This run uses the IHP SG13G2 PDK with a modified .lib file. The gates' delay, capacitance and power values were changed, so the results differ from those of the original IHP SG13G2. The other PDK files (.lef, .gds, wire RC) are unchanged.

### config.mk
export PLATFORM = ihp-sg13g2
export DESIGN_NAME = debug_cmd_rx
export DESIGN_NICKNAME = d
export VERILOG_FILES = /design/src/rtl/debug_cmd_rx.sv
export SDC_FILE = /design/constraint.sdc
export NUM_CORES = 1
export LEC_CHECK = 0
export CAP_MARGIN = 20
export CORE_MARGIN = 30
export CORE_UTILIZATION = 35
export CTS_CLUSTER_SIZE = 6
export DETAILED_ROUTE_END_ITERATION = 7
export DONT_BUFFER_PORTS = 1
export LIB_FILES = /design/modified/sg13g2_stdcell_typ_1p20V_25C.lib
export MAX_ROUTING_LAYER = Metal4
export PLACE_DENSITY_LB_ADDON = 0.15
export SYNTH_ARGS = -nofsm -noshare
export SYNTH_HDL_FRONTEND = slang
export SYNTH_SLANG_ARGS = --single-unit
### constraint.sdc
create_clock -name CLK -period 1.5 [get_ports CLK]
set_input_delay 0.15 -clock CLK [delete_from_list [all_inputs] [get_ports CLK]]
set_output_delay 0.15 -clock CLK [all_outputs]
set_load 0.1 [all_outputs]
### src/rtl/debug_cmd_rx.sv
// Debug command receiver: decodes UART bytes into program-load, run/halt, step and dump actions.
// Define DEBUG_CMD_RX_CHECKSUM_EN to require a trailing XOR checksum byte after each LOAD.
module debug_cmd_rx (
   input  logic        CLK,
   input  logic        RESET,
   input  logic        I_RX_EMPTY,
   input  logic [7:0]  I_DATA_UART,
   output logic        O_RD_UART,
   output logic        O_IM_WE,
   output logic [9:0]  O_IM_ADDR,
   output logic [31:0] O_IM_DATA,
   output logic        O_CPU_EN,
   output logic        O_STEP,
   output logic        O_DUMP_REQ,
   output logic        O_LOADING,
   output logic        O_ERR
);

   typedef enum logic [2:0] {
      IDLE       = 3'd0,
      LOAD_CNT   = 3'd1,
      LOAD_DATA  = 3'd2,
      LOAD_WRITE = 3'd3,
`ifdef DEBUG_CMD_RX_CHECKSUM_EN
      LOAD_CHK   = 3'd4,
`endif
      STEP       = 3'd5,
      DUMP       = 3'd6
   } state_t;

   state_t      r_state;
   state_t      r_next;
   logic        r_cpuEn;
   logic        r_err;
   logic [8:0]  r_left;
   logic [7:0]  r_idx;
   logic [31:0] r_shift;
   logic [1:0]  r_byteCnt;
`ifdef DEBUG_CMD_RX_CHECKSUM_EN
   logic [7:0]  r_chk;
`endif
   logic        w_avail;
   logic        w_pop;

   // Gating with RESET keeps the FIFO untouched while reset is held
   assign w_avail   = RESET & ~I_RX_EMPTY;
   assign O_RD_UART = w_pop;
   assign O_IM_ADDR = {r_idx, 2'b00};
   assign O_IM_DATA = r_shift;
   assign O_CPU_EN  = r_cpuEn;
   assign O_ERR     = r_err;

   always_ff @(posedge CLK) begin
      if (!RESET) r_state <= IDLE;
      else        r_state <= r_next;
   end

   always_comb begin
      r_next     = r_state;
      w_pop      = 1'b0;
      O_IM_WE    = 1'b0;
      O_STEP     = 1'b0;
      O_DUMP_REQ = 1'b0;
      O_LOADING  = 1'b0;
      case (r_state)
         IDLE: begin
            if (w_avail) begin
               w_pop = 1'b1;
               case (I_DATA_UART)
                  8'h01:   r_next = LOAD_CNT;
                  8'h03:   if (!r_cpuEn) r_next = STEP;
                  8'h05:   r_next = DUMP;
                  default: r_next = IDLE;
               endcase
            end
         end
         LOAD_CNT: begin
            O_LOADING = 1'b1;
            if (w_avail) begin
               w_pop  = 1'b1;
               r_next = LOAD_DATA;
            end
         end
         LOAD_DATA: begin
            O_LOADING = 1'b1;
            if (w_avail) begin
               w_pop = 1'b1;
               if (r_byteCnt == 2'd3) r_next = LOAD_WRITE;
            end
         end
         LOAD_WRITE: begin
            O_LOADING = 1'b1;
            O_IM_WE   = 1'b1;
`ifdef DEBUG_CMD_RX_CHECKSUM_EN
            r_next = (r_left == 9'd1) ? LOAD_CHK : LOAD_DATA;
`else
            r_next = (r_left == 9'd1) ? IDLE : LOAD_DATA;
`endif
         end
`ifdef DEBUG_CMD_RX_CHECKSUM_EN
         LOAD_CHK: begin
            O_LOADING = 1'b1;
            if (w_avail) begin
               w_pop  = 1'b1;
               r_next = IDLE;
            end
         end
`endif
         STEP: begin
            O_STEP = 1'b1;
            r_next = DUMP;
         end
         DUMP: begin
            O_DUMP_REQ = 1'b1;
            r_next     = IDLE;
         end
         default: r_next = IDLE;
      endcase
   end

   // Word count register holds the words still to write; a count byte of 0 means 256
   always_ff @(posedge CLK) begin
      if (!RESET) begin
         r_cpuEn   <= 1'b0;
         r_err     <= 1'b0;
         r_left    <= 9'd0;
         r_idx     <= 8'd0;
         r_shift   <= 32'd0;
         r_byteCnt <= 2'd0;
`ifdef DEBUG_CMD_RX_CHECKSUM_EN
         r_chk     <= 8'd0;
`endif
      end else begin
         case (r_state)
            IDLE: begin
               if (w_pop) begin
                  case (I_DATA_UART)
                     8'h01: begin
                        r_cpuEn   <= 1'b0;
                        r_err     <= 1'b0;
                        r_idx     <= 8'd0;
                        r_byteCnt <= 2'd0;
`ifdef DEBUG_CMD_RX_CHECKSUM_EN
                        r_chk     <= 8'd0;
`endif
                     end
                     8'h02:   r_cpuEn <= 1'b1;
                     8'h04:   r_cpuEn <= 1'b0;
                     8'h03, 8'h05: ;
                     default: r_err <= 1'b1;
                  endcase
               end
            end
            LOAD_CNT: begin
               if (w_pop) r_left <= (I_DATA_UART == 8'd0) ? 9'd256 : {1'b0, I_DATA_UART};
            end
            LOAD_DATA: begin
               if (w_pop) begin
                  r_shift   <= {r_shift[23:0], I_DATA_UART};
                  r_byteCnt <= r_byteCnt + 2'd1;
`ifdef DEBUG_CMD_RX_CHECKSUM_EN
                  r_chk     <= r_chk ^ I_DATA_UART;
`endif
               end
            end
            LOAD_WRITE: begin
               r_idx  <= r_idx + 8'd1;
               r_left <= r_left - 9'd1;
            end
`ifdef DEBUG_CMD_RX_CHECKSUM_EN
            LOAD_CHK: begin
               if (w_pop && (I_DATA_UART != r_chk)) r_err <= 1'b1;
            end
`endif
            default: ;
         endcase
      end
   end

endmodule

### ihp-sg13g2_excerpts/config.mk
# From ihp-sg13g2/config.mk (excerpt)
# A value set with ?= is a default, which the design's own settings replace.
export DONT_USE_CELLS += \
sg13g2_lgcp_1 \
sg13g2_sighold \
sg13g2_slgcp_1 \
sg13g2_dfrbp_2
export MIN_ROUTING_LAYER    ?= Metal2
export MAX_ROUTING_LAYER    ?= Metal5
### ihp-sg13g2_excerpts/tech.lef
# From ihp-sg13g2/lef/sg13g2_tech.lef (excerpt)
LAYER Metal2
  TYPE ROUTING ;
  DIRECTION VERTICAL ;
  PITCH 0.48 ;
  WIDTH 0.20 ;
END Metal2
LAYER Metal3
  TYPE ROUTING ;
  DIRECTION HORIZONTAL ;
  PITCH 0.42 ;
  WIDTH 0.20 ;
END Metal3
LAYER Metal4
  TYPE ROUTING ;
  DIRECTION VERTICAL ;
  PITCH 0.48 ;
  WIDTH 0.20 ;
END Metal4
LAYER Metal5
  TYPE ROUTING ;
  DIRECTION HORIZONTAL ;
  PITCH 0.42 ;
  WIDTH 0.20 ;
END Metal5
# From ihp-sg13g2/lef/sg13g2_stdcell.lef (excerpt)
SITE CoreSite
  CLASS CORE ;
  SIZE 0.48 BY 3.78 ;
END CoreSite
### ihp-sg13g2_excerpts/setRC.tcl
# From ihp-sg13g2/setRC.tcl (excerpt)
# Resistance in kohm and capacitance in pF, per um of wire. Final timing uses extracted values instead.
set_layer_rc -layer Metal2 -resistance 2.53519E-03 -capacitance 1.69121E-04
set_layer_rc -layer Metal3 -resistance 1.54329E-03 -capacitance 1.82832E-04
set_layer_rc -layer Metal4 -resistance 6.31424E-04 -capacitance 1.66454E-04
set_layer_rc -layer Metal5 -resistance 6.84051E-04 -capacitance 8.57431E-05
set_wire_rc -signal -resistance 2.07259E-03 -capacitance 1.73072E-04
set_wire_rc -clock -resistance 2.48603E-03 -capacitance 1.44812E-04
### ihp-sg13g2_excerpts/modified/cells.lib
/* Modified .lib (not the original IHP SG13G2 values) */
/* An excerpt, not the whole library; the values are the modified ones that the flow read. It holds,
   for a selection of cell families, the type with the most instances after synthesis (run 1). Some
   cells of the worst setup path after layout (run 1) are included. Some of that path's arcs have
   their delay table, with only the index points near the path's slews and loads. Further tables are
   examples, with their first few index points only. Everything else is left out. */
/* /design/modified/sg13g2_stdcell_typ_1p20V_25C.lib (modified) */
library (sg13g2_stdcell_typ_1p20V_25C) {
  delay_model : table_lookup;
  capacitive_load_unit (1,pf);
  leakage_power_unit : "1pW";
  time_unit : "1ns";
  voltage_unit : "1V";
  input_threshold_pct_fall : 50;
  input_threshold_pct_rise : 50;
  nom_voltage : 1.2;
  output_threshold_pct_fall : 50;
  output_threshold_pct_rise : 50;
  slew_lower_threshold_pct_fall : 20;
  slew_lower_threshold_pct_rise : 20;
  slew_upper_threshold_pct_fall : 80;
  slew_upper_threshold_pct_rise : 80;
  power_lut_template (POWER_7x7ds1) {
    variable_1 : input_transition_time;
    variable_2 : total_output_net_capacitance;
  }
  lu_table_template (TIMING_DELAY_7x7ds1) {
    variable_1 : input_net_transition;
    variable_2 : total_output_net_capacitance;
  }
  power_lut_template (passive_POWER_7x1ds1) {
    variable_1 : input_transition_time;
  }
  cell (sg13g2_a21oi_1) {
    area : 9.072;
    cell_leakage_power : 217.506;
    pin (Y) {
      direction : "output";
      function : "!((A1*A2)+B1)";
      max_capacitance : 0.3;
      timing () {
        related_pin : "A2";
        timing_sense : negative_unate;
        timing_type : combinational;
        cell_fall (TIMING_DELAY_7x7ds1) {
          index_1 ("0.0966, 0.174, 0.3294, 0.6408");
          index_2 ("0.001, 0.0234");
          values ( \
            "0.0928323, 0.224746", \
            "0.117064, 0.266141", \
            "0.150766, 0.334409", \
            "0.196598, 0.441373" \
          );
        }
      }
    }
    pin (A1) {
      direction : "input";
      capacitance : 0.0036167;
      rise_capacitance : 0.0035831;
      fall_capacitance : 0.0036503;
    }
    pin (A2) {
      direction : "input";
      capacitance : 0.00365939;
      rise_capacitance : 0.00371498;
      fall_capacitance : 0.00360379;
    }
    pin (B1) {
      direction : "input";
      capacitance : 0.00345395;
      rise_capacitance : 0.00353856;
      fall_capacitance : 0.00336935;
    }
  }
  cell (sg13g2_and2_1) {
    area : 9.072;
    pin (X) {
      direction : "output";
      function : "(A*B)";
      max_capacitance : 0.3;
      timing () {
        related_pin : "B";
        timing_sense : positive_unate;
        timing_type : combinational;
        cell_fall (TIMING_DELAY_7x7ds1) {
          index_1 ("0.0186, 0.0966, 0.174, 0.3294");
          index_2 ("0.001, 0.0234");
          values ( \
            "0.0497703, 0.0955517", \
            "0.0788664, 0.125564", \
            "0.0978982, 0.145687", \
            "0.124912, 0.175518" \
          );
        }
      }
    }
    pin (A) {
      direction : "input";
      capacitance : 0.00264426;
      rise_capacitance : 0.00264614;
      fall_capacitance : 0.00264237;
    }
    pin (B) {
      direction : "input";
      capacitance : 0.00263756;
      rise_capacitance : 0.00269308;
      fall_capacitance : 0.00258205;
    }
  }
  cell (sg13g2_and4_1) {
    area : 14.5152;
    cell_leakage_power : 132.161;
    pin (X) {
      direction : "output";
      function : "(A*B*C*D)";
      max_capacitance : 0.3;
    }
    pin (A) {
      direction : "input";
      capacitance : 0.00246456;
      rise_capacitance : 0.00245066;
      fall_capacitance : 0.00247847;
    }
    pin (B) {
      direction : "input";
      capacitance : 0.00259562;
      rise_capacitance : 0.00263147;
      fall_capacitance : 0.00255976;
    }
    pin (C) {
      direction : "input";
      capacitance : 0.00259084;
      rise_capacitance : 0.00263637;
      fall_capacitance : 0.00254531;
    }
    pin (D) {
      direction : "input";
      capacitance : 0.00259912;
      rise_capacitance : 0.00265446;
      fall_capacitance : 0.00254376;
    }
  }
  cell (sg13g2_buf_1) {
    area : 7.2576;
    cell_leakage_power : 167.682;
    pin (X) {
      direction : "output";
      function : "A";
      max_capacitance : 0.3;
      timing () {
        related_pin : "A";
        timing_sense : positive_unate;
        timing_type : combinational;
        cell_rise (TIMING_DELAY_7x7ds1) {
          index_1 ("0.0186, 0.0966, 0.174, 0.3294");
          index_2 ("0.001, 0.0234, 0.039, 0.0648, 0.108");
          values ( \
            "0.053677, 0.12454, 0.171602, 0.249285, 0.379047", \
            "0.0896122, 0.161166, 0.208305, 0.285865, 0.415826", \
            "0.112091, 0.184441, 0.23149, 0.309181, 0.438968", \
            "0.143541, 0.21892, 0.265881, 0.343221, 0.472855" \
          );
        }
      }
    }
    pin (A) {
      direction : "input";
      capacitance : 0.0026708;
      rise_capacitance : 0.00270542;
      fall_capacitance : 0.00263618;
    }
  }
  cell (sg13g2_dfrbpq_1) {
    area : 48.9888;
    cell_leakage_power : 459.464;
    pin (Q) {
      direction : "output";
      function : "IQ";
      max_capacitance : 0.3;
    }
    pin (CLK) {
      direction : "input";
      capacitance : 0.00329592;
      rise_capacitance : 0.00353353;
      fall_capacitance : 0.00301871;
      internal_power () {
        rise_power (passive_POWER_7x1ds1) {
          index_1 ("0.0186, 0.0966, 0.174");
          values ( \
            "0.00961072, 0.00927463, 0.0092976" \
          );
        }
      }
    }
    pin (D) {
      direction : "input";
      capacitance : 0.00168935;
      rise_capacitance : 0.00167734;
      fall_capacitance : 0.00170137;
    }
    pin (RESET_B) {
      direction : "input";
      capacitance : 0.00605313;
      rise_capacitance : 0.00606494;
      fall_capacitance : 0.00604327;
    }
    ff (IQ,IQN) {
      clear : "RESET_B'";
      clocked_on : "CLK";
      next_state : "D";
    }
  }
  cell (sg13g2_dfrbpq_2) {
    area : 50.8032;
    pin (Q) {
      direction : "output";
      function : "IQ";
      max_capacitance : 0.6;
      timing () {
        related_pin : "CLK";
        timing_sense : non_unate;
        timing_type : rising_edge;
        cell_rise (TIMING_DELAY_7x7ds1) {
          index_1 ("0.0186, 0.0966, 0.174");
          index_2 ("0.001, 0.0468, 0.078");
          values ( \
            "0.227771, 0.325373, 0.384613", \
            "0.278838, 0.376428, 0.435623", \
            "0.313772, 0.41134, 0.47048" \
          );
        }
      }
    }
    pin (CLK) {
      direction : "input";
      capacitance : 0.00330708;
      rise_capacitance : 0.00354509;
      fall_capacitance : 0.00302939;
    }
    pin (D) {
      direction : "input";
      capacitance : 0.0016937;
      rise_capacitance : 0.00168186;
      fall_capacitance : 0.00170556;
    }
    pin (RESET_B) {
      direction : "input";
      capacitance : 0.00610556;
      rise_capacitance : 0.00611789;
      fall_capacitance : 0.00609529;
    }
    ff (IQ,IQN) {
      clear : "RESET_B'";
      clocked_on : "CLK";
      next_state : "D";
    }
  }
  cell (sg13g2_inv_1) {
    area : 5.4432;
    cell_leakage_power : 85.6844;
    pin (Y) {
      direction : "output";
      function : "!(A)";
      max_capacitance : 0.3;
      timing () {
        related_pin : "A";
        timing_sense : negative_unate;
        timing_type : combinational;
        cell_rise (TIMING_DELAY_7x7ds1) {
          index_1 ("0.0186, 0.0966");
          index_2 ("0.001, 0.0234, 0.039");
          values ( \
            "0.0189195, 0.0781051, 0.117886", \
            "0.0366467, 0.117189, 0.158555" \
          );
        }
      }
    }
    pin (A) {
      direction : "input";
      capacitance : 0.00346961;
      rise_capacitance : 0.00353223;
      fall_capacitance : 0.00340701;
    }
  }
  cell (sg13g2_mux2_1) {
    area : 18.144;
    cell_leakage_power : 391.679;
    pin (X) {
      direction : "output";
      function : "(!S*A0)+(S*A1)";
      max_capacitance : 0.3;
      timing () {
        related_pin : "A0";
        timing_sense : positive_unate;
        timing_type : combinational;
        cell_rise (TIMING_DELAY_7x7ds1) {
          index_1 ("0.0186, 0.0966");
          index_2 ("0.001, 0.0234, 0.039");
          values ( \
            "0.0707639, 0.134018, 0.173778", \
            "0.102573, 0.166126, 0.205972" \
          );
        }
      }
    }
    pin (A0) {
      direction : "input";
      capacitance : 0.00380935;
      rise_capacitance : 0.00386752;
      fall_capacitance : 0.00375117;
    }
    pin (A1) {
      direction : "input";
      capacitance : 0.00395192;
      rise_capacitance : 0.00400985;
      fall_capacitance : 0.00389398;
    }
    pin (S) {
      direction : "input";
      capacitance : 0.00691892;
      rise_capacitance : 0.00698233;
      fall_capacitance : 0.00685552;
    }
  }
  cell (sg13g2_nand2_1) {
    area : 7.2576;
    cell_leakage_power : 97.4947;
    pin (Y) {
      direction : "output";
      function : "!(A*B)";
      max_capacitance : 0.3;
      timing () {
        related_pin : "A";
        timing_sense : negative_unate;
        timing_type : combinational;
        cell_rise (TIMING_DELAY_7x7ds1) {
          index_1 ("0.0186, 0.0966, 0.174");
          index_2 ("0.001, 0.0234");
          values ( \
            "0.027716, 0.10597", \
            "0.0533208, 0.158006", \
            "0.0660987, 0.199236" \
          );
        }
      }
      internal_power () {
        related_pin : "B";
        rise_power (POWER_7x7ds1) {
          index_1 ("0.0186, 0.0966");
          index_2 ("0.001, 0.0234, 0.039");
          values ( \
            "0.0015537, 0.00167122, 0.00165156", \
            "0.00143219, 0.00156279, 0.00156693" \
          );
        }
      }
    }
    pin (A) {
      direction : "input";
      capacitance : 0.00308795;
      rise_capacitance : 0.00313257;
      fall_capacitance : 0.00304332;
    }
    pin (B) {
      direction : "input";
      capacitance : 0.00318659;
      rise_capacitance : 0.00331275;
      fall_capacitance : 0.00306041;
    }
  }
  cell (sg13g2_nor2_1) {
    area : 7.2576;
    cell_leakage_power : 95.362;
    pin (Y) {
      direction : "output";
      function : "!(A+B)";
      max_capacitance : 0.3;
      timing () {
        related_pin : "B";
        timing_sense : negative_unate;
        timing_type : combinational;
        cell_fall (TIMING_DELAY_7x7ds1) {
          index_1 ("0.0186, 0.0966");
          index_2 ("0.001, 0.0234, 0.039");
          values ( \
            "0.0223775, 0.0752154, 0.110375", \
            "0.0440604, 0.122177, 0.160335" \
          );
        }
      }
    }
    pin (A) {
      direction : "input";
      capacitance : 0.00380085;
      rise_capacitance : 0.00376523;
      fall_capacitance : 0.00383647;
    }
    pin (B) {
      direction : "input";
      capacitance : 0.00364882;
      rise_capacitance : 0.00374096;
      fall_capacitance : 0.00355668;
    }
  }
  cell (sg13g2_nor3_1) {
    area : 9.072;
    pin (Y) {
      direction : "output";
      function : "!(A+B+C)";
      max_capacitance : 0.3;
      timing () {
        related_pin : "B";
        timing_sense : negative_unate;
        timing_type : combinational;
        cell_rise (TIMING_DELAY_7x7ds1) {
          index_1 ("0.0186, 0.0966, 0.174");
          index_2 ("0.001, 0.0234");
          values ( \
            "0.0727554, 0.275568", \
            "0.0984126, 0.304872", \
            "0.114671, 0.331636" \
          );
        }
      }
    }
    pin (A) {
      direction : "input";
      capacitance : 0.00376372;
      rise_capacitance : 0.00371266;
      fall_capacitance : 0.00381477;
    }
    pin (B) {
      direction : "input";
      capacitance : 0.00377783;
      rise_capacitance : 0.00376581;
      fall_capacitance : 0.00378985;
    }
    pin (C) {
      direction : "input";
      capacitance : 0.00362345;
      rise_capacitance : 0.00372023;
      fall_capacitance : 0.00352667;
    }
  }
  cell (sg13g2_o21ai_1) {
    area : 9.072;
    cell_leakage_power : 177.296;
    pin (Y) {
      direction : "output";
      function : "!((A1+A2)*B1)";
      max_capacitance : 0.3;
      timing () {
        related_pin : "A1";
        timing_sense : negative_unate;
        timing_type : combinational;
        cell_rise (TIMING_DELAY_7x7ds1) {
          index_1 ("0.0186, 0.0966");
          index_2 ("0.001, 0.0234");
          values ( \
            "0.0541416, 0.181138", \
            "0.0772321, 0.207386" \
          );
        }
      }
      internal_power () {
        related_pin : "B1";
        rise_power (POWER_7x7ds1) {
          index_1 ("0.0186, 0.0966");
          index_2 ("0.001, 0.0234, 0.039");
          values ( \
            "0.00169162, 0.0022046, 0.00219698", \
            "0.00153842, 0.00196884, 0.00200777" \
          );
        }
      }
    }
    pin (A1) {
      direction : "input";
      capacitance : 0.00374242;
      rise_capacitance : 0.00384524;
      fall_capacitance : 0.0036396;
    }
    pin (A2) {
      direction : "input";
      capacitance : 0.00370807;
      rise_capacitance : 0.00391557;
      fall_capacitance : 0.00350056;
    }
    pin (B1) {
      direction : "input";
      capacitance : 0.00356269;
      rise_capacitance : 0.00366258;
      fall_capacitance : 0.0034628;
    }
  }
  cell (sg13g2_or2_1) {
    area : 9.072;
    cell_leakage_power : 133.278;
    pin (X) {
      direction : "output";
      function : "(A+B)";
      max_capacitance : 0.3;
      timing () {
        related_pin : "A";
        timing_sense : positive_unate;
        timing_type : combinational;
        cell_rise (TIMING_DELAY_7x7ds1) {
          index_1 ("0.0186, 0.0966");
          index_2 ("0.001, 0.0234");
          values ( \
            "0.0834227, 0.181065", \
            "0.138425, 0.236841" \
          );
        }
      }
    }
    pin (A) {
      direction : "input";
      capacitance : 0.00318469;
      rise_capacitance : 0.0031725;
      fall_capacitance : 0.00319687;
    }
    pin (B) {
      direction : "input";
      capacitance : 0.00296328;
      rise_capacitance : 0.00303016;
      fall_capacitance : 0.0028964;
    }
  }
  cell (sg13g2_tiehi) {
    area : 7.2576;
    cell_leakage_power : 70.8406;
    pin (L_HI) {
      direction : "output";
      function : "1";
    }
  }
  cell (sg13g2_xor2_1) {
    area : 14.5152;
    cell_leakage_power : 286.466;
    pin (X) {
      direction : "output";
      function : "(A^B)";
      max_capacitance : 0.3;
      timing () {
        related_pin : "A";
        timing_sense : non_unate;
        timing_type : combinational;
        cell_rise (TIMING_DELAY_7x7ds1) {
          index_1 ("0.0186, 0.0966, 0.174");
          index_2 ("0.001, 0.0234, 0.039");
          values ( \
            "0.0857403, 0.278374, 0.410308", \
            "0.127516, 0.3267, 0.459063", \
            "0.153081, 0.36738, 0.500852" \
          );
        }
      }
    }
    pin (A) {
      direction : "input";
      capacitance : 0.00844555;
      rise_capacitance : 0.00854607;
      fall_capacitance : 0.00834501;
    }
    pin (B) {
      direction : "input";
      capacitance : 0.00754935;
      rise_capacitance : 0.00766865;
      fall_capacitance : 0.00743004;
    }
  }
}
(results with the modified .lib)
Word-level counts from Yosys, hierarchy flattened
Index checks and enable logic that the tools add are counted.
{"block": "classes", "add_sub_neg": 3, "n_eq_ne": 21, "mux": 26, "n_bitwise": 3, "reduce_logical": 17}
{"op": "9-bit two-way mux", "count": 2}
{"op": "9-bit case mux with 2 select lines", "count": 1}
{"op": "8-bit by 2-bit equality test with 1-bit output, second input constant", "count": 2}
{"op": "8-bit by 3-bit equality test with 1-bit output, second input constant", "count": 2}
{"op": "8-bit two-way mux", "count": 2}
{"op": "2-bit != test, second input constant", "count": 8}
{"op": "8-bit case mux with 2 select lines", "count": 1}
{"op": "3-bit two-way mux", "count": 5}
{"op": "3-bit case mux with 5 select lines", "count": 1}
{"op": "9-bit by 1-bit equality test with 1-bit output, second input constant", "count": 1}
{"op": "3-bit case mux with 3 select lines", "count": 1}
{"op": "3-bit AND reduction", "count": 3}
{"op": "9-bit by 1-bit subtractor with 9-bit output, second input constant", "count": 1}
{"op": "8-bit by 1-bit adder with 8-bit output, second input constant", "count": 1}
{"op": "8-bit by 1-bit equality test with 1-bit output, second input constant", "count": 1}
{"op": "8-bit zero test", "count": 1}
{"op": "2-bit two-way mux", "count": 4}
{"op": "2-bit nonzero test", "count": 4}
{"op": "3-bit by 2-bit equality test with 1-bit output, second input constant", "count": 2}
{"op": "3-bit equality test, second input constant", "count": 2}
{"op": "1-bit two-way mux", "count": 6}
{"op": "3-bit OR reduction", "count": 2}
{"op": "5-bit AND reduction", "count": 1}
{"op": "1-bit case mux with 2 select lines", "count": 2}
{"op": "other kinds (12)", "count": 14}
{"block": "totals", "register_bits": 56, "input_bits": 11, "out_inout_bits": 49, "elab_cells": 77}

Depth between registers and ports, before layout
Gate-level depths: netlist (run 1).
{"block": "depth", "word_depth": 6, "mapped_depth": 7, "depth_no_buf": 5}

Worst setup path after synthesis (run 1)
Ideal clock, no wire load.
{"block": "synth_path", "path_type": "register to register", "from": "register r_idx[2]", "to": "register r_idx[7]", "setup_time_ns": 0.178, "arrival_ns": 1.554, "required_ns": 1.322, "path_slack_ns": -0.233, "stages_incl_launch_ff": 6, "n_path_buf": 0, "period_less_slack_ns": 1.733, "path_cell_list": "dfrbpq_1 -> and4_1 -> nor2b_2 -> nand4_1 -> or2_1 -> a21oi_1"}
{"block": "synth_via", "elab_chain_len": 2}
{"item": "start, declared", "line": "36", "text": "logic [7:0] r_idx;"}
{"item": "start signal, assigned", "line": "167", "text": "r_idx <= r_idx + 8'd1;"}
{"item": "8-bit by 1-bit adder with 8-bit output", "line": "167"}
{"item": "8-bit case mux with 2 select lines", "line": "134", "text": "case (r_state)"}
Every way passes these cells.
A chain may end at the register's enable or synchronous reset.

Worst setup path after layout (run 1)
{"block": "layout_path", "from": "register r_state[0]", "to": "register r_state[0]"}
{"block": "layout_via", "elab_chain_len": 3, "word_cells_on_any_way": 12, "cone_classes": "eq/ne (9); mux (1); reduce/logical (2)"}
{"item": "start, declared", "line": "31", "text": "state_t r_state;"}
{"item": "start signal, assigned", "line": "55", "text": "else r_state <= r_next;"}
{"item": "3-bit by 2-bit equality test with 1-bit output (tied with other cells)", "line": "65", "text": "case (r_state)"}
{"item": "2-bit != test (no line) or 3-bit != test (tied branches)"}
{"item": "5-bit AND reduction (no line)"}
Parallel ways exist; a longest one is shown, timed or not.

Use of the excerpt's cells after synthesis (run 1)
{"lib_cell": "nand2_1", "count": 82, "area_um2": 595.1}
{"lib_cell": "dfrbpq_1", "count": 56, "area_um2": 2743.4}
{"lib_cell": "o21ai_1", "count": 45, "area_um2": 408.2}
{"lib_cell": "nor2_1", "count": 24, "area_um2": 174.2}
{"lib_cell": "a21oi_1", "count": 22, "area_um2": 199.6}
{"lib_cell": "buf_1", "count": 17, "area_um2": 123.4}
{"lib_cell": "inv_1", "count": 10, "area_um2": 54.4}
{"lib_cell": "or2_1", "count": 6, "area_um2": 54.4}
{"lib_cell": "nor3_1", "count": 5, "area_um2": 45.4}
{"lib_cell": "and4_1", "count": 4, "area_um2": 58.1}
{"lib_cell": "and2_1", "count": 3, "area_um2": 27.2}
{"lib_cell": "mux2_1", "count": 2, "area_um2": 36.3}
{"lib_cell": "xor2_1", "count": 2, "area_um2": 29.0}
{"lib_cell": "tiehi", "count": 1, "area_um2": 7.3}
{"lib_cell": "other types (19)", "count": 55, "area_um2": 642.1}
{"lib_cell": "all cells", "count": 334, "area_um2": 5198.1}

Slew, load and delay along the final worst setup path (run 1)
Loads are pin plus wire capacitance. Wire resistance can move a delay away from a plain table lookup.
{"block": "layout_path_start", "path_type": "register to register", "launch_clock_arrival_ns": 0.2691}
{"lib_cell": "dfrbpq_2", "pins": "CLK -> Q", "edge_in_out": "rise -> rise", "input_wire_delay_ns": 0.0000, "input_slew_ns": 0.0590, "output_load_pF": 0.0154, "cell_delay_ns": 0.2849}
{"lib_cell": "buf_1", "pins": "A -> X", "edge_in_out": "rise -> rise", "input_wire_delay_ns": 0.0001, "input_slew_ns": 0.0603, "output_load_pF": 0.0408, "cell_delay_ns": 0.1964}
{"lib_cell": "a21oi_1", "pins": "A2 -> Y", "edge_in_out": "rise -> fall", "input_wire_delay_ns": 0.0003, "input_slew_ns": 0.1850, "output_load_pF": 0.0087, "cell_delay_ns": 0.1716}
{"lib_cell": "and2_1", "pins": "B -> X", "edge_in_out": "fall -> fall", "input_wire_delay_ns": 0.0001, "input_slew_ns": 0.1141, "output_load_pF": 0.0088, "cell_delay_ns": 0.0995}
{"lib_cell": "a221oi_1", "pins": "C1 -> Y", "edge_in_out": "fall -> rise", "input_wire_delay_ns": 0.0000, "input_slew_ns": 0.0323, "output_load_pF": 0.0094, "cell_delay_ns": 0.1643}
{"lib_cell": "buf_1", "pins": "A -> X", "edge_in_out": "rise -> rise", "input_wire_delay_ns": 0.0001, "input_slew_ns": 0.2313, "output_load_pF": 0.0086, "cell_delay_ns": 0.1486}
{"lib_cell": "nor2_1", "pins": "B -> Y", "edge_in_out": "rise -> fall", "input_wire_delay_ns": 0.0001, "input_slew_ns": 0.0538, "output_load_pF": 0.0044, "cell_delay_ns": 0.0420}
{"lib_cell": "nor3_1", "pins": "B -> Y", "edge_in_out": "fall -> rise", "input_wire_delay_ns": 0.0000, "input_slew_ns": 0.0358, "output_load_pF": 0.0075, "cell_delay_ns": 0.1372}
{"block": "layout_path_end", "arrival_ns": 1.5145, "required_ns": 1.5742, "path_slack_ns": 0.0596}

(results with the modified .lib)
==> impl_metrics.yaml, run 1 <==
synth:
  synth_area_leaders: "dfrbpq_1, nand2_1, o21ai_1"
  synth_common_cells: "nand2_1, dfrbpq_1, o21ai_1"
  ys_warn_count: 1
  netlist_area_um2: 5200
  synth_comb_area_leader: "simple AND/OR/NAND/NOR gates"
  avgSynthCellArea_um2: 15.6
  synth_xor_area_share_pct: 0.838
  synth.most_common_cell: "nand2_1"
  yosys-mux-area-fraction_pct: 0.698
  synth.distinct_cells: 33
  yosys.area.top_type: "dfrbpq_1"
  synthCells: 334
  ys_seq_area_share_pct: 52.8
  synth_compound_area_share_pct: 13.9
  synth-seq-cells: 56
  yosysTopAreaCellShare_pct: 52.8
  synthFlopType: "dfrbpq_1"
  yosys.area_share.simple_pct: 26.4
global_routing:
  grt_max_degree: 39
  grt_pass1_wl_mm: 17.1
  grt_pass1_vias: 2646
  antenna_found_initial: 0
  grtUsageTotal_pct: 6.23
  grt_overflow: 0
finish:
  fin_cells: 481
  area_growth_pct: 24.8
  drive_above_1_share_pct: 8.52
  final_util_pct: 44.2
  nets: 487
  diodes: 0
timing:
  finClkSkew_ns: 0.00563
  relSlewSlack_pct: 80.0
  period_minus_slack_ns: 1.44
  hold_viol: 0
  setup_tns_ns: 0
  report.final.slew_viol_count: 0
  holdWs_ns: 0.00382
  tightest_slew_ns: 0.501
  fmax_mhz: 694
  rsz0062_at_grt: "true"
  drv_fanout: 0
  period_share_pct: 96.0
  setup_violations: 0
detailed_routing:
  wl_per_cell_um: 22.8
  drtIter0Drc: 71
  vias: 2546
  drc: 0
  postRouteAntennaNets: 0
  via_per_inst: 5.29
  firstDrtPassIters: 4
  drt_wl_total_mm: 11.0
power_and_ir_drop:
  ir_drop_v: 0.00715
  power.leakage_nw: 644
  power-per-cell-area_nw_per_um2: 383
clock_network:
  clk_pin_slew_ns: 0.06
  cts-root-buf: "buf_4"
  clockBufferDepth: 2
  htree_levels: 3
  clkLatencyLatePin_ns: 0.27
  tritoncts: "done"
  cts_made_buffers: 9
  cts.sinks: 56
die:
  chipHeight_um: 182
  initial_core_util_pct: 35.4
  io_pins: 60
  coreArea_um2: 14700
  die-area_um2: 33100
  rows: 32
  taps: 0
  die_w_um: 182
setup_path:
  critPathKind: "flip-flop to flip-flop"
  cp.required_ns: 1.57
  worstPathArrival_ns: 1.51
  crit_fanout: 8
  end_kind: "flip-flop"
  worstSetupStartpointType: "flip-flop"
job:
  cap_violations: 0
placed_design:
  port_buffers: 0
  place.detailed.hpwl_mm: 8.35
  dp_cells: 449
  routabilityCongestion: 0.642
worst_hold_path:
  hold_class: "primary input to flip-flop"
outcome:
  status: "finished, final reports clean"
[where the power goes]
part	switching, mW	total (mW)	internal, mW
sequential	0.00532	1.76	1.75
clock	0.369	0.597	0.227
combinational	0.0963	0.130	0.0332
total	0.470	2.49	2.02
[area by class of cell]
cell class | count | area (um^2)
Clock buffer | 16 | 181
Sequential cell | 56 | 2760
Multi-Input combinational cell | 242 | 2170
Timing Repair Buffer | 98 | 894
Fill cell | 952 | 8200
Tie cell | 58 | 421
Inverter | 11 | 61.7
[metal layers]
| layer | vias to the layer above | GRT usage [%] | routed length [um] |
|---|---|---|---|
| Metal5 | - | - | 0 |
| Metal4 | 0 | 0 | 168 |
| Metal3 | 20 | 7.64 | 5240 |
| Metal2 | 1117 | 10.7 | 5570 |
| Metal1 | 1409 | - | - |
[through the flow]
step | setup WS (ns) | power, mW | instance area (um^2)
2_1_floorplan | 0.0120 | 1.89 | 5610
3_3_place_gp | 0.131 | 1.90 | 6050
3_5_place_dp | -0.0640 | 1.90 | 6050
4_1_cts | 0.0161 | 2.52 | 6400
5_1_grt | -0.0293 | 2.59 | 6490
6_report | 0.0596 | 2.49 | 6490
[critical path: stages, from the launching register on]
cell,delay (ns)
dfrbpq_2,0.28
buf_1,0.20
a21oi_1,0.17
and2_1,0.10
a221oi_1,0.16
buf_1,0.15
nor2_1,0.04
nor3_1,0.14
[placed cells by master, fill, tap and decap left out]
| cell type | count |
|---|---|
| nand2_1 | 82 |
| buf_1 | 74 |
| tiehi | 56 |
| dfrbpq_1 | 48 |
| o21ai_1 | 45 |
| nor2_1 | 24 |
| a21oi_1 | 22 |
| buf_2 | 15 |
| dlygate4sd3_1 | 12 |
| buf_4 | 11 |
| inv_1 | 10 |
| nand3_1 | 9 |
| dfrbpq_2 | 8 |
| nand2b_1 | 7 |
| or2_1 | 6 |
| nor3_1 | 5 |
| a22oi_1 | 5 |
| nand3b_1 | 4 |
| nor4_1 | 4 |
| and4_1 | 4 |
| and2_1 | 3 |
| a221oi_1 | 3 |
| nand4_1 | 3 |
| nor4_2 | 2 |
| or3_1 | 2 |
| and3_1 | 2 |
| or4_1 | 2 |
| xor2_1 | 2 |
| mux2_1 | 2 |
| tielo | 2 |
| buf_8 | 2 |
| inv_2 | 1 |
| nor2b_1 | 1 |
| nor2b_2 | 1 |
| a21oi_2 | 1 |
| xnor2_1 | 1 |
[state kept, by name (all words and copies together) (netlist names)]
register	cells
O_CPU_EN	1
O_ERR	1
r_byteCnt	2
r_state	3
r_idx	8
O_IM_DATA	32
r_left	9
[path summary, 6_finish.rpt]
| kind | startpoint | to | slack, ns | cells after the start |
|---|---|---|---|---|
| setup / recovery | r_state[0] | r_state[0] | 0.06 | 7 |
| hold / removal | RESET | O_IM_DATA[8] | 0.004 | 2 |
| setup reg to reg | r_state[0] | r_state[0] | 0.06 | 7 |
| hold reg to reg | O_IM_DATA[27] | O_IM_DATA[27] | 0.38 | 2 |
[cell families (layout without fill, tap and decap cells)]
| logic type | count (synthesis) | count (layout) |
|---|---|---|
| AO/OA/AOI/OAI | 76 | 76 |
| XOR/XNOR | 3 | 3 |
| buffers and inverters | 34 | 125 |
| flip-flops | 56 | 56 |
| multiplexers | 2 | 2 |
| other | 2 | 58 |
| AND/OR/NAND/NOR | 161 | 161 |
[repair_timing]
action | in CTS | in global routing
gates resized for setup | 2 | 10
endpoints found under the setup margin | 9 | 18
setup buffers | 2 | 2
pin swaps | 0 | 4
hold buffers | 9 | 3
endpoints found under the hold margin | 11 | 1
(Power assumes the default switching activity.)
==> inputs of run 2 (changes only) <==
--- a/config.mk
+++ b/config.mk
@@ -12,7 +12,6 @@
 export DETAILED_ROUTE_END_ITERATION = 7
 export DONT_BUFFER_PORTS = 1
 export LIB_FILES = /design/modified/sg13g2_stdcell_typ_1p20V_25C.lib
-export MAX_ROUTING_LAYER = Metal4
 export PLACE_DENSITY_LB_ADDON = 0.15
 export SYNTH_ARGS = -nofsm -noshare
 export SYNTH_HDL_FRONTEND = slang
(results with the modified .lib)
==> impl_metrics.yaml, run 2 (synthesis results as in run 1) <==
power_and_ir_drop:
  finalPower_mw: 2.49
  power.leakage_nw: 644
  power-per-cell-area_nw_per_um2: 384
  ir_drop_v: 0.00725
detailed_routing:
  metal3_length_mm: 5.27
  vias: 2547
  drc: 0
  wl_per_cell_um: 22.7
  maxUsedRoutingLayer: "Metal4"
  drtIter0Drc: 51
  metal2Wirelength_mm: 5.54
  firstDrtPassIters: 4
  drt_wl_total_mm: 10.9
  via_per_inst: 5.30
  wl_metal4_um: 139
  postRouteAntennaNets: 0
clock_network:
  cts-root-buf: "buf_4"
  tritoncts: "done"
  clk_pin_slew_ns: 0.06
  cts_made_buffers: 9
  htree_levels: 3
  clkLatencyLatePin_ns: 0.28
  clockBufferDepth: 2
  cts.sinks: 56
setup_path:
  cp-startpoint: "r_state[0]"
  worstPathArrival_ns: 1.51
  worstSetupStartpointType: "flip-flop"
  r2r_start: "r_state[0]"
  end_kind: "flip-flop"
  crit_fanout: 8
  r2r_cells: 7
  critPathKind: "flip-flop to flip-flop"
  cp.required_ns: 1.58
global_routing:
  antenna_found_initial: 0
  grtUsageTotal_pct: 4.50
  grt_max_degree: 39
  grt_pass1_vias: 2641
  grt_pass1_wl_mm: 17.1
  grt_overflow: 0
die:
  initial_core_util_pct: 35.4
  io_pins: 60
  rows: 32
  taps: 0
  die_w_um: 182
  chipHeight_um: 182
  die-area_um2: 33100
  coreArea_um2: 14700
timing:
  finClkSkew_ns: 0.00671
  period_minus_slack_ns: 1.43
  hold_viol: 0
  tightest_slew_ns: 0.502
  rsz0062_at_grt: "true"
  report.final.slew_viol_count: 0
  holdWs_ns: 0.000996
  relSlewSlack_pct: 80.0
  drv_fanout: 0
  fmax_mhz: 700
  setup_violations: 0
  period_share_pct: 95.2
finish:
  final.fill_count: 952
  drive_above_1_share_pct: 8.52
  final_cell_mix: "nand2_1, buf_1, tiehi"
  area_growth_pct: 24.8
  layout_commonest_cell: "nand2_1"
  multi_input_area_um2: 2170
  nets: 487
  largest_register_ffs: 32
  seq_area_um2: 2760
  diodes: 0
worst_hold_path:
  hold_depth: 2
  min-delay-start: "RESET"
  hold_class: "primary input to flip-flop"
placed_design:
  place.detailed.hpwl_mm: 8.35
  port_buffers: 0
  routabilityCongestion: 0.519
job:
  cap_violations: 0
outcome:
  status: "finished, final reports clean"
## run 2: through the flow
step                util (%)  instances  area, um^2  setup TNS, ns  setup slack (ns)
detailed placement      41.2        449        6050         -0.239           -0.0640
global placement        41.2        448        6050              0             0.131
floorplan                  -        390        5610              0            0.0120
CTS                     43.6        476        6400              0            0.0161
global route            44.2        481        6490        -0.0432           -0.0311
finish                  44.2        481        6490              0            0.0713
## run 2: final timing paths
kind              endpoint  slack, ns
min          O_IM_DATA[31]      0.001
min reg2reg  O_IM_DATA[31]       0.38
max reg2reg     r_state[0]       0.07
max             r_state[0]       0.07
## run 2: layout make-up
class	instances	area share (%)
Sequential cell	56	42.5
Multi-Input combinational cell	242	33.5
Timing Repair Buffer	98	13.8
Tie cell	58	6.49
Clock buffer	16	2.80
Inverter	11	0.951
## run 2: per-layer routing
layer / vias up / GRT usage (%)
Metal1: 1405 / -
Metal2: 1119 / 10.7
Metal3: 23 / 7.65
Metal5: - / 0
Metal4: 0 / 0
## run 2: worst max-delay path, stage by stage, from the launching register on
cell,delay (ns)
dfrbpq_2,0.29
buf_1,0.19
a21oi_1,0.17
and2_1,0.10
a221oi_1,0.16
buf_1,0.15
nor2_1,0.04
nor3_1,0.14
## run 2: report_power, final
group	switching (mW)	internal, mW
Sequential	0.00524	1.75
Clock	0.375	0.227
Combinational	0.0961	0.0332
Total	0.476	2.02
## run 2: repair_timing
action | 4_1_cts | 5_1_grt
hold endpoints to repair | 11 | 1
setup endpoints to repair | 9 | 18
setup buffers | 2 | 2
gates resized for setup | 2 | 10
pin swaps | 0 | 4
hold buffers | 9 | 3
